File: config.mk
export PLATFORM = asap7
export DESIGN_NAME = pi_ctl_regs
export DESIGN_NICKNAME = d
export VERILOG_FILES = /design/src/rtl/pi_ctl_regs.sv
export SDC_FILE = /design/constraint.sdc
export NUM_CORES = 1
export LEC_CHECK = 0
export BUFFER_PORTS_ARGS = -buffer_cell BUFx2_ASAP7_75t_R
export CORE_MARGIN = 1
export CORE_UTILIZATION = 40
export CORNER = TC
export DETAILED_ROUTE_END_ITERATION = 12
export PLACE_DENSITY_LB_ADDON = 0.2
export SYNTH_ARGS = -nofsm -noshare
export SYNTH_HDL_FRONTEND = slang
export SYNTH_SLANG_ARGS = --single-unit
File: constraint.sdc
# times in ps, capacitances in fF
create_clock -name clk_i -period 300 [get_ports clk_i]
set_input_delay 30 -clock clk_i [delete_from_list [all_inputs] [get_ports clk_i]]
set_output_delay 30 -clock clk_i [all_outputs]
set_load 0.5 [all_outputs]
File: src/rtl/pi_ctl_regs.sv
// SPI-mapped control register file: register 0 drives 6502 reset/ready with a timed reset pulse
// and single-step sequencer; registers 1..N_REGS-1 are plain control bytes. Read-back is built only when PI_CTL_READBACK_EN is defined.
module pi_ctl_regs #(
    parameter logic [16:0] BASE_ADDR    = 17'h0E80F,
    parameter int          N_REGS       = 4,
    parameter int          RESET_CYCLES = 16
) (
    input  logic                  clk_i,
    input  logic                  reset_i,
    input  logic                  spi_rw_n_i,
    input  logic [16:0]           spi_addr_i,
    input  logic [7:0]            spi_data_i,
    input  logic                  spi_enable_i,
    output logic [7:0]            spi_data_o,
    output logic                  spi_valid_o,
    input  logic                  cpu_clk_en_i,
    output logic                  cpu_res_no,
    output logic                  cpu_ready_o,
    output logic [N_REGS*8-1:0]   ctl_o
);

    localparam int CW = $clog2(RESET_CYCLES + 1);

    localparam logic [0:0] S_IDLE  = 1'b0;
    localparam logic [0:0] S_ARMED = 1'b1;

    logic [16:0]   w_offset;
    logic          w_hit;
    logic          w_wr;
    logic          w_wr0;
    logic          w_pulse_busy;
    logic          w_step_busy;
    logic [7:0]    w_reg0_view;
    logic [7:0]    r_regs [N_REGS];
    logic [CW-1:0] r_pulse_cnt;
    logic [0:0]    r_state;

    // Wrapping subtraction makes addresses below BASE_ADDR land far outside the window.
    assign w_offset = spi_addr_i - BASE_ADDR;
    assign w_hit    = (w_offset < 17'(N_REGS));
    assign w_wr     = spi_enable_i & ~spi_rw_n_i & w_hit;
    assign w_wr0    = w_wr & (w_offset == 17'd0);

    // Register 0 keeps only RES_N/READY; STEP and PULSE act as strobes and never stick.
    always_ff @(posedge clk_i) begin
        if (reset_i) begin
            for (int k = 0; k < N_REGS; k++) begin
                r_regs[k] <= 8'h00;
            end
        end else begin
            for (int k = 0; k < N_REGS; k++) begin
                if (w_wr && (w_offset == 17'(k))) begin
                    r_regs[k] <= (k == 0) ? {6'b000000, spi_data_i[1:0]} : spi_data_i;
                end
            end
        end
    end

    always_ff @(posedge clk_i) begin
        if (reset_i) begin
            r_pulse_cnt <= '0;
        end else if (w_wr0 && spi_data_i[3]) begin
            r_pulse_cnt <= CW'(RESET_CYCLES);
        end else if (r_pulse_cnt != '0) begin
            r_pulse_cnt <= r_pulse_cnt - CW'(1);
        end
    end

    // A strobe coincident with the arming write is ignored because the FSM is still IDLE then.
    always_ff @(posedge clk_i) begin
        if (reset_i) begin
            r_state <= S_IDLE;
        end else if (w_wr0 && spi_data_i[3]) begin
            r_state <= S_IDLE;
        end else begin
            case (r_state)
                S_IDLE: begin
                    if (w_wr0 && spi_data_i[2] && !spi_data_i[1]) begin
                        r_state <= S_ARMED;
                    end
                end
                S_ARMED: begin
                    if (cpu_clk_en_i) begin
                        r_state <= S_IDLE;
                    end
                end
                default: r_state <= S_IDLE;
            endcase
        end
    end

    assign w_pulse_busy = (r_pulse_cnt != '0);
    assign w_step_busy  = (r_state == S_ARMED);
    assign w_reg0_view  = r_regs[0] | {2'b00, w_pulse_busy, w_step_busy, 4'b0000};
    assign cpu_res_no   = r_regs[0][0] & ~w_pulse_busy;
    assign cpu_ready_o  = r_regs[0][1] | w_step_busy;

    genvar gi;
    generate
        for (gi = 0; gi < N_REGS; gi++) begin : g_ctl
            if (gi == 0) begin : g_reg0
                assign ctl_o[7:0] = w_reg0_view;
            end else begin : g_gp
                assign ctl_o[8*gi +: 8] = r_regs[gi];
            end
        end
    endgenerate

`ifdef PI_CTL_READBACK_EN
    logic       w_rd;
    logic [7:0] w_rd_data;
    logic [7:0] r_spi_data;
    logic       r_spi_valid;

    assign w_rd = spi_enable_i & spi_rw_n_i & w_hit;

    always_comb begin
        w_rd_data = 8'h00;
        for (int k = 0; k < N_REGS; k++) begin
            if (w_offset == 17'(k)) begin
                w_rd_data = (k == 0) ? w_reg0_view : r_regs[k];
            end
        end
    end

    always_ff @(posedge clk_i) begin
        if (reset_i) begin
            r_spi_data  <= 8'h00;
            r_spi_valid <= 1'b0;
        end else begin
            r_spi_valid <= w_rd;
            if (w_rd) begin
                r_spi_data <= w_rd_data;
            end
        end
    end

    assign spi_data_o  = r_spi_data;
    assign spi_valid_o = r_spi_valid;
`else
    assign spi_data_o  = 8'h00;
    assign spi_valid_o = 1'b0;
`endif

endmodule

==> summary.md, run 1 <==
| Metric | Value |
|---|---|
| Worst-path fanout max | `5` |
| Hold path depth | `2` |
| Final hold vios | `0` |
| Overall power | `247 uW` |
| Port Buffer Count | `59` |
| Final Instance Count excl. Fillers | `346` |
| Drt total wl | `546 um` |
| Global route overflow | `0` |
| Synthesized cell area | `27.1 um^2` |
| Simple-gate share of the synthesized area | `32.8%` |
| GPL Wtd Cong | `0.504` |
| Mapped Cells | `225` |
| Core area | `66.0 um^2` |
| Hold_ws | `4.84 ps` |
| Layout Utilization | `49.9%` |
| Worst setup path category | `flop to primary output` |
| Crit share post-route | `87.8%` |
| Slew HR | `68.4%` |
| Share of layout cells above drive strength 1 | `39.5%` |
| DR vias/cell | `6.04` |
| Compound-gate portion of the synthesized area | `17.0%` |
| Crit path max-delay cell type | `DFFHQNx1` |
| Placed Cells incl. Taps | `339` |
| Drt pass-1 iters | `4` |
| Clk Latency, worst-skew pair | `49 ps` |
| Synth-to-layout area growth | `21.7%` |
| R2r worst-path depth | `4` |
| First-pass GRT wire length | `861 um` |
| Total number of vias | `2091` |
| Main area contributors after synthesis | `DFFHQNx1, OR4x1, OA21x2` |
| Post-synthesis adder-cell area fraction | `0%` |
| Area share of the leading cell type in the synthesized netlist | `34.5%` |
| R2R Setup Slk | `94 ps` |
| CP cell instances | `AND3x1 > NAND3x1 > NOR2x1 > BUFx2` |
| Design area | `32.9 um^2` |
| Multi-input combinational cell area | `13.8 um^2` |
| Synth area leader | `DFFHQNx1` |
| Num rows | `30` |
| Ports | `73` |
| Post-route ant nets | `0` |
| Critical Path End Type | `primary output` |
| Pins Over Slew Limit | `0` |
| CP startpoint kind | `flop` |
| Initial Util | `41.0%` |
| Worst r2r src | `r_pulse_cnt[0]` |
| Ant. Diodes | `0` |
| Vias in the first global route | `2073` |
| Num CTS Buffers | `5` |
| Max clock buf depth | `2` |
| Root Driver | `BUFx2` |
| M2 WL | `215 um` |
| Clock Pin Slew Worst Setup and Hold Paths | `28 ps` |
| HP Class | `primary input to flop` |
| #FFs+latches synth | `32` |
| Avg Synthesized Cell Area | `0.120 um^2` |
| TritonCTS Sinks | `32` |
| Ys Warns | `1` |
| DRC Markers | `0` |
| Worst Hold Path EP | `r_state` |
| H-Tree Depth | `2` |
| CTS tree | `built` |
| Fraction of synthesized cell area in xor and xnor cells | `1.19%` |
| Post-route minimum period | `263 ps` |
| Highest clock rate | `3800 MHz` |
| M4 Wirelength | `61 um` |
| DP Area | `32.3 um^2` |
| Die area | `105 um^2` |
| Pwr dens | `7500 nW/um^2` |
| Largest net degree at the start of global routing | `30` |
| Max-Cap Viols | `0` |
| Peak VDD IR | `0.00167 V` |
| Tot GR Track Use | `6.48%` |
| HP Start | `spi_data_i[3]` |
| Cts hold-fix bufs | `0` |
| Measured slew at the worst slew-check pin | `101 ps` |
| Outcome | `completed` |
| Post-CTS sizing | `0` |
| # fillers | `384` |
| WL M3 | `222 um` |
| Initial drt markers | `58` |
| Unrepaired setup endpoints after global routing | `no` |
| Sequential cell area | `9.33 um^2` |
| Post-DP HPWL | `433 um` |
| Register area share after synthesis | `34.5%` |
| WL/cell | `1.58 um` |
| Final nets | `316` |
| CP max stage delay | `72 ps` |
| Unique cell type count in the Yosys netlist | `26` |
| Place WS | `9.33 ps` |
| Clk_skew | `0.281 ps` |
| Setup ws final | `36.7 ps` |
| Worst flop-to-flop path endpoint | `r_pulse_cnt[1]` |
| Fin Setup TNS | `0 ps` |
| WP buf/inv | `1` |
| Die Wd | `10.2 um` |
| Number of setup violations in the final report | `0` |
| Leak | `30.0 nW` |
| CP Data Required Time | `270 ps` |
| Die height | `10.2 um` |
| Top delay family on crit path | `simple AND/OR/NAND/NOR gates` |
| Post-CTS Setup Inserts | `0` |
| Largest family of logic cells by synthesized area | `simple AND/OR/NAND/NOR gates` |
| CP arrival | `233 ps` |
registers in the layout, summed over array words and instances (netlist names):
name,count
r_regs,26
r_pulse_cnt,5
r_state,1
how the worst max path moves through the flow:
stage	slack [ps]	cells past startpoint	end	from
after floorplan	24	6	r_regs[1][0]	spi_addr_i[6]
after global placement	9	7	r_regs[3][7]	spi_addr_i[6]
after detailed placement	9	7	r_regs[2][7]	spi_addr_i[6]
after CTS	36	4	cpu_res_no	r_pulse_cnt[0]
after global routing	25	4	cpu_res_no	r_pulse_cnt[0]
final	37	4	cpu_res_no	r_pulse_cnt[0]
Yosys cell counts, drive strengths merged:
cell type and number:
OA211 3, AO221 1, AOI221 1, OA31 2, OR4 34, OR2 3, OR5 3, AOI211 1
OA21 27, DFFHQN 32, AO21 2, AND4 1, OR3 2, AND3 5, BUF 27, TIELO 1
NOR2 28, NAND2 4, INV 35, AO22 1, AOI21 2, XNOR2 2, NOR3 5, NAND3 3
kinds of logic (layout without fill, tap and decap cells):
logic type / Yosys count / in the layout
AND/OR/NAND/NOR: 88 / 88
buffers and inverters: 62 / 111
AO/OA/AOI/OAI: 40 / 40
flip-flops: 32 / 32
XOR/XNOR: 2 / 2
other: 1 / 13
final cells by class:
cell class / instances / share of cell area (%)
Multi-Input combinational cell: 130 / 41.9
Sequential cell: 32 / 28.3
Timing Repair Buffer: 69 / 16.2
Tap cell: 60 / 5.31
Inverter: 35 / 4.65
Clock buffer: 7 / 1.81
Tie cell: 13 / 1.73
layout by cell type (no fill, tap or decap):
master	count
NAND3x1	3
OR5x1	3
OA31x2	2
NAND2x1	4
BUFx6f	3
AOI21x1	2
AO221x1	1
INVx1	35
XNOR2x2	2
AO21x1	2
NOR2x1	28
TIELOx1	13
BUFx2	64
OA21x2	27
OR3x1	2
AND3x1	5
AO22x1	1
BUFx4f	2
DFFHQNx1	32
NOR3x1	5
AND4x1	1
OR4x1	34
BUFx3	7
AOI221x1	1
OR2x2	3
AOI211x1	1
OA211x2	3
per-layer routing:
metal  part of all wire (%)  track usage [%]
M3                       41             11.1
M2                       39             14.6
M7                        0                0
M6                        0                0
M5                      8.6             3.42
M4                       11             3.00
where the power goes:
| part | total [mW] | switching, mW | internal, mW | leakage (nW) |
|---|---|---|---|---|
| Clock | 0.0693 | 0.0401 | 0.0291 | 0.614 |
| Sequential | 0.135 | 0.00374 | 0.131 | 7.01 |
| Combinational | 0.0433 | 0.0233 | 0.0200 | 22.4 |
(Power assumes the default switching activity.)
==> run 2: changes to the inputs <==
CORE_MARGIN = default   (was 1)
clock period = 290 ps   (was 300 ps; I/O delays follow)
==> run 2 against run 1 <==
Worst setup slack got worse by 8.0 ps. Final area increased by 0.75%. Critical path type unchanged. Sequential share of layout area decreased by 0.21 points. Global-route usage increased by 0.11 points. Total power increased by 4.1%. Highest routed layer unchanged. Largest cell class unchanged. Sequential power increased by 3%.
==> summary.md, run 2 (synthesis gave the netlist of run 1 again) <==
| Metric | Value |
|---|---|
| CP startpoint kind | `flop (unchanged)` |
| Synth-to-layout area growth | `22.6% (was 21.7%)` |
| Place WS | `-1.35 ps (was 9.33 ps)` |
| Global route overflow | `0 (unchanged)` |
| Critical Path End Type | `primary output (unchanged)` |
| DR vias/cell | `6.00 (was 6.04)` |
| Post-CTS sizing | `0 (unchanged)` |
| Final Instance Count excl. Fillers | `349 (was 346)` |
| Pins Over Slew Limit | `0 (unchanged)` |
| Slew HR | `64.5% (was 68.4%)` |
| Setup ws final | `28.7 ps (was 36.7 ps)` |
| Crit share post-route | `90.1%` |
| Design area | `33.2 um^2 (was 32.9 um^2)` |
| # fillers | `391 (was 384)` |
| Overall power | `257 uW (was 247 uW)` |
| Drt total wl | `557 um (was 546 um)` |
| TritonCTS Sinks | `32 (unchanged)` |
| Worst Hold Path EP | `r_state (unchanged)` |
| Most frequent cells in the layout | `BUFx2, INVx1, OR4x1, DFFHQNx1, NOR2x1 (unchanged)` |
| Port Buffer Count | `59 (unchanged)` |
| Drt pass-1 iters | `3 (was 4)` |
| Die height | `10.2 um (unchanged)` |
| Num rows | `30 (unchanged)` |
| Worst setup path category | `flop to primary output (unchanged)` |
| CTS tree | `built (unchanged)` |
| HP Class | `primary input to flop (unchanged)` |
| Outcome | `completed (unchanged)` |
| R2r worst-path depth | `4 (unchanged)` |
| First-pass GRT wire length | `862 um (was 861 um)` |
| Post-CTS Setup Inserts | `0 (unchanged)` |
| Die Wd | `10.2 um (unchanged)` |
| Worst r2r src | `r_pulse_cnt[0] (unchanged)` |
| Clock Pin Slew Worst Setup and Hold Paths | `31 ps (was 28 ps)` |
| Ant. Diodes | `0 (unchanged)` |
| Initial Util | `41.0% (unchanged)` |
| Tot GR Track Use | `6.59% (was 6.48%)` |
| Initial drt markers | `50 (was 58)` |
| Biggest register | `r_regs (unchanged)` |
| Final nets | `319 (was 316)` |
| M4 Wirelength | `66 um (was 61 um)` |
| Max clock buf depth | `2 (unchanged)` |
| Post-DP HPWL | `431 um (was 433 um)` |
| HP Start | `cpu_clk_en_i (was spi_data_i[3])` |
| WL/cell | `1.60 um (was 1.58 um)` |
| Worst flop-to-flop path endpoint | `r_pulse_cnt[1] (unchanged)` |
| Largest net degree at the start of global routing | `30 (unchanged)` |
| Post-route minimum period | `261 ps` |
| GPL Wtd Cong | `0.505 (was 0.504)` |
| Clk_skew | `0.294 ps (was 0.281 ps)` |
| Clk Latency, worst-skew pair | `50 ps (was 49 ps)` |
| Max FFs per register | `26 (unchanged)` |
| Final hold vios | `0 (unchanged)` |
| Fin Setup TNS | `0 ps (unchanged)` |
| Share of layout cells above drive strength 1 | `40.1% (was 39.5%)` |
| Ports | `73 (unchanged)` |
| H-Tree Depth | `2 (unchanged)` |
| Number of setup violations in the final report | `0 (unchanged)` |
| Commonest non-fill, non-tap cell in the layout | `BUFx2 (unchanged)` |
| Die area | `105 um^2 (unchanged)` |
| Total number of vias | `2095 (was 2091)` |
| Vias in the first global route | `1998 (was 2073)` |
| Biggest regs | `r_regs x26, r_pulse_cnt x5, r_state x1 (unchanged)` |
| Layout Utilization | `50.2% (was 49.9%)` |
| DRC Markers | `0 (unchanged)` |
| Post-route ant nets | `0 (unchanged)` |
| M2 WL | `219 um (was 215 um)` |
| Unrepaired setup endpoints after global routing | `no (unchanged)` |
| Hold path depth | `3 (was 2)` |
| Placed Cells incl. Taps | `341 (was 339)` |
| Cts hold-fix bufs | `0 (unchanged)` |
| Worst-path fanout max | `5 (unchanged)` |
| Peak VDD IR | `0.00189 V (was 0.00167 V)` |
| Measured slew at the worst slew-check pin | `114 ps (was 101 ps)` |
| CP arrival | `232 ps (was 233 ps)` |
| Core area | `66.0 um^2 (unchanged)` |
| DP Area | `32.5 um^2 (was 32.3 um^2)` |
| Root Driver | `BUFx2 (unchanged)` |
| WL M3 | `232 um (was 222 um)` |
| Leak | `30.5 nW (was 30.0 nW)` |
| Num CTS Buffers | `5 (unchanged)` |
| R2R Setup Slk | `86 ps (was 94 ps)` |
| Hold_ws | `5.42 ps (was 4.84 ps)` |
| Max-Cap Viols | `0 (unchanged)` |
| CP Data Required Time | `261 ps (was 270 ps)` |
| Highest clock rate | `3830 MHz` |
| Pwr dens | `7750 nW/um^2 (was 7500 nW/um^2)` |
## run 2: area by class of cell
| class | count | area [um^2] | area share [%] |
|---|---|---|---|
| Tap cell | 60 | 1.75 | 5.27 |
| Inverter | 35 | 1.53 | 4.61 |
| Multi-Input combinational cell | 130 | 13.8 | 41.6 |
| Clock buffer | 7 | 0.598 | 1.80 |
| Timing Repair Buffer | 72 | 5.60 | 16.9 |
| Tie cell | 13 | 0.569 | 1.71 |
| Sequential cell | 32 | 9.33 | 28.1 |
## run 2: layer usage
layer	vias to the layer above	track usage, %	share of wire [%]
M2	1039	14.6	39
M1	870	-	-
M6	0	0	0
M5	0	2.71	6.8
M4	49	3.69	12
M7	-	0	0
M3	137	11.5	42
## run 2: critical path: stages (launching register included)
cell and delay (ps):
DFFHQNx1 72, AND3x1 37, NAND3x1 37, NOR2x1 15
BUFx2 20
## run 2: worst max path at each step
stage	start	endpoint	slack [ps]	cells past startpoint
6_report	r_pulse_cnt[0]	cpu_res_no	29	4
5_1_grt	r_pulse_cnt[0]	cpu_res_no	17	4
4_1_cts	r_pulse_cnt[0]	cpu_res_no	27	4
3_5_place_dp	spi_addr_i[6]	r_regs[2][4]	-1	7
3_3_place_gp	spi_addr_i[6]	r_regs[3][3]	-0.4	7
2_1_floorplan	spi_addr_i[6]	r_regs[1][0]	15	6
## run 2: power by group
group          switching [mW]  leakage, nW  internal, mW
Combinational          0.0238         22.9        0.0209
Clock                  0.0431        0.614        0.0301
Sequential            0.00386         7.01         0.135
Total                  0.0708         30.5         0.186
==> run 3: changes to the inputs <==
ABC_AREA = 1   (was default)
==> run 3 against run 2 <==
Clock skew about the same. Sequential cell count did not move. Cell count rose by 19%. Sequential share of layout area shrank 5.6 points. Worst hold slack worse by 0.11 ps. Clock power up 11%. Largest cell class unchanged.
==> summary.md, run 3 <==
| Metric | Value |
|---|---|
| Register area share after synthesis | `29.5% (was 34.5%)` |
| Vias in the first global route | `2206 (was 1998)` |
| GPL Wtd Cong | `0.504 (was 0.505)` |
| Main area contributors after synthesis | `DFFHQNx1, NAND3x1, OAI21x1 (was DFFHQNx1, OR4x1, OA21x2)` |
| Core area | `76.5 um^2 (was 66.0 um^2)` |
| Leak | `36.9 nW (was 30.5 nW)` |
| Count leader, synth | `INVx1 (unchanged)` |
| Global route overflow | `0 (unchanged)` |
| GR Util M3 | `10.9% (was 11.5%)` |
| Area share of the leading cell type in the synthesized netlist | `29.5% (was 34.5%)` |
| Post-synth top cells | `INVx1, OAI21x1, DFFHQNx1, NAND3x1 (was INVx1, OR4x1, DFFHQNx1, NOR2x1, OA21x2)` |
| Synth area leader | `DFFHQNx1 (unchanged)` |
| Tot GR Track Use | `5.96% (was 6.59%)` |
| Ys Warns | `1 (unchanged)` |
| Worst setup path category | `flop to primary output (unchanged)` |
| Post-DP HPWL | `486 um (was 431 um)` |
| Critical Path End Type | `primary output (unchanged)` |
| WL/cell | `1.31 um (was 1.60 um)` |
| Mapped Cells | `257 (was 225)` |
| Synth-to-layout area growth | `30.7% (was 22.6%)` |
| Drt total wl | `545 um (was 557 um)` |
| Hold_ws | `5.31 ps (was 5.42 ps)` |
| CP startpoint kind | `flop (unchanged)` |
| Synthesized cell area | `31.6 um^2 (was 27.1 um^2)` |
| Post-route minimum period | `277 ps (was 261 ps)` |
| Num rows | `32 (was 30)` |
| Biggest regs | `r_regs x26, r_pulse_cnt x5, r_state x1 (unchanged)` |
| Avg Synthesized Cell Area | `0.123 um^2 (was 0.120 um^2)` |
| Clk Latency, worst-skew pair | `50 ps (about the same)` |
| Placed Cells incl. Taps | `405 (was 341)` |
| Most frequent cells in the layout | `BUFx2, INVx1, OAI21x1, DFFHQNx1, NAND3x1 (was BUFx2, INVx1, OR4x1, DFFHQNx1, NOR2x1)` |
| Crit share post-route | `95.4% (was 90.1%)` |
| Post-route ant nets | `0 (unchanged)` |
| Max-Cap Viols | `0 (unchanged)` |
| Ports | `73 (unchanged)` |
| Final nets | `381 (was 319)` |
| Highest clock rate | `3610 MHz (was 3830 MHz)` |
| Post-CTS sizing | `0 (unchanged)` |
| Place WS | `-20.5 ps (was -1.35 ps)` |
| Total number of vias | `2203 (was 2095)` |
| Post-synth ARST share | `0% (unchanged)` |
| Max clock buf depth | `2 (unchanged)` |
| Drt pass-1 iters | `3 (unchanged)` |
| GR Util M4 | `2.34% (was 3.69%)` |
| Measured slew at the worst slew-check pin | `88.0 ps (was 114 ps)` |
| #FFs+latches synth | `32 (unchanged)` |
| CP Data Required Time | `261 ps (about the same)` |
| Peak VDD IR | `0.00281 V (was 0.00189 V)` |
| Initial Util | `41.3% (was 41.0%)` |
| Setup ws final | `13.2 ps (was 28.7 ps)` |
| Ant. Diodes | `0 (unchanged)` |
| Root Driver | `BUFx2 (unchanged)` |
| Max FFs per register | `26 (unchanged)` |
| TritonCTS Sinks | `32 (unchanged)` |
| DR vias/cell | `5.30 (was 6.00)` |
| Pwr dens | `7720 nW/um^2 (was 7750 nW/um^2)` |
| Most used DFF post-synth | `DFFHQNx1 (unchanged)` |
| DRC Markers | `0 (unchanged)` |
| Die Wd | `10.9 um (was 10.2 um)` |
| Share of layout cells above drive strength 1 | `38.4% (was 40.1%)` |
| Port Buffer Count | `59 (unchanged)` |
| Slew HR | `72.5% (was 64.5%)` |
| CP arrival | `248 ps (was 232 ps)` |
| HP Class | `primary input to flop (unchanged)` |
| H-Tree Depth | `2 (unchanged)` |
| First-pass GRT wire length | `936 um (was 862 um)` |
| Initial drt markers | `23 (was 50)` |
| Fin Setup TNS | `0 ps (unchanged)` |
| Worst-path fanout max | `4 (was 5)` |
| Die area | `119 um^2 (was 105 um^2)` |
| Final hold vios | `0 (unchanged)` |
| Num CTS Buffers | `5 (unchanged)` |
| Commonest non-fill, non-tap cell in the layout | `BUFx2 (unchanged)` |
| Biggest register | `r_regs (unchanged)` |
| Number of setup violations in the final report | `0 (unchanged)` |
| Unique cell type count in the Yosys netlist | `27 (was 26)` |
| CTS tree | `built (unchanged)` |
| Outcome | `completed (unchanged)` |
| Pins Over Slew Limit | `0 (unchanged)` |
| Die height | `10.9 um (was 10.2 um)` |
| Gr busiest metal | `M2 (unchanged)` |
| Clk_skew | `0.271 ps (was 0.294 ps)` |
| Final Instance Count excl. Fillers | `416 (was 349)` |
| Largest net degree at the start of global routing | `11 (was 30)` |
| GRT M2 Usage | `13.2% (was 14.6%)` |
| Overall power | `319 uW (was 257 uW)` |
| Unrepaired setup endpoints after global routing | `no (unchanged)` |
| Clock Pin Slew Worst Setup and Hold Paths | `32 ps (was 31 ps)` |
-- run 3: cell types whose count changed after synthesis, sizes merged, moves of 4 or more --
cell and delta:
AND2 +7, AOI21 +4, BUF -6, INV +16, NAND2 +18, NAND3 +29, NOR2 -5, OA21 -25
OAI21 +33, OR4 -33
-- run 3: final cells by class --
class	count	area, um^2
clock buffers	7	0.642
clock inverters	1	0.0729
fillers	444	35.2
inverters	51	2.32
multi-input cells	152	18.6
flip-flops and latches	32	9.33
well taps	64	1.87
tie cells	13	0.569
repair buffers	96	7.90
-- run 3: repair_timing --
| item | in CTS | in global routing |
|---|---|---|
| endpoints found under the hold margin | 2 | 1 |
| hold buffers | 2 | 1 |
| setup buffers | 0 | 0 |
-- run 3: critical path, cell delays in order (launching register included) --
cell and delay (ps):
DFFHQNx1 64, NAND2x1 17, NOR2x1 23, INVx1 16
OR3x1 43, NOR2x1 14, BUFx2 19
-- run 3: per-layer routing --
layer | part of all wire, % | routed length, um
M3 | 44 | 241
M4 | 7.7 | 42
M2 | 42 | 227
M6 | 0 | 0
M7 | 0 | 0
M5 | 6.1 | 33
-- run 3: through the flow --
| stage | instance area [um^2] | utilization, % |
|---|---|---|
| final | 41.3 | 54.0 |
| after global routing | 41.3 | 54.0 |
| after CTS | 41.3 | 53.9 |
| after detailed placement | 40.4 | 52.8 |
| after global placement | 40.4 | 52.8 |
| after floorplan | 32.5 | - |
-- run 3: logic make-up (layout without fill, tap and decap cells) --
logic type,Yosys count,after routing,synth area share [%]
compound gates,45,45,16.3
buf+inv,72,155,12.6
xor+xnor,7,7,3.59
flops,32,32,29.5
other cells,1,13,0.138
simple gates,100,100,37.9
-- run 3: power by group --
part	switching, mW	total [mW]	internal, mW
sequential	0.00339	0.144	0.140
clock	0.0443	0.0810	0.0367
combinational	0.0528	0.0946	0.0418
-- run 3: path summary, 6_finish.rpt --
path / start / to / slack, ps / cells after the start
worst min register to register: r_regs[2][6] / r_regs[2][6] / 50 / 1
worst min-delay path: spi_data_i[6] / r_regs[1][6] / 5 / 3
worst max register to register: r_pulse_cnt[1] / r_pulse_cnt[1] / 42 / 7
worst max-delay path: r_pulse_cnt[1] / cpu_res_no / 13 / 6
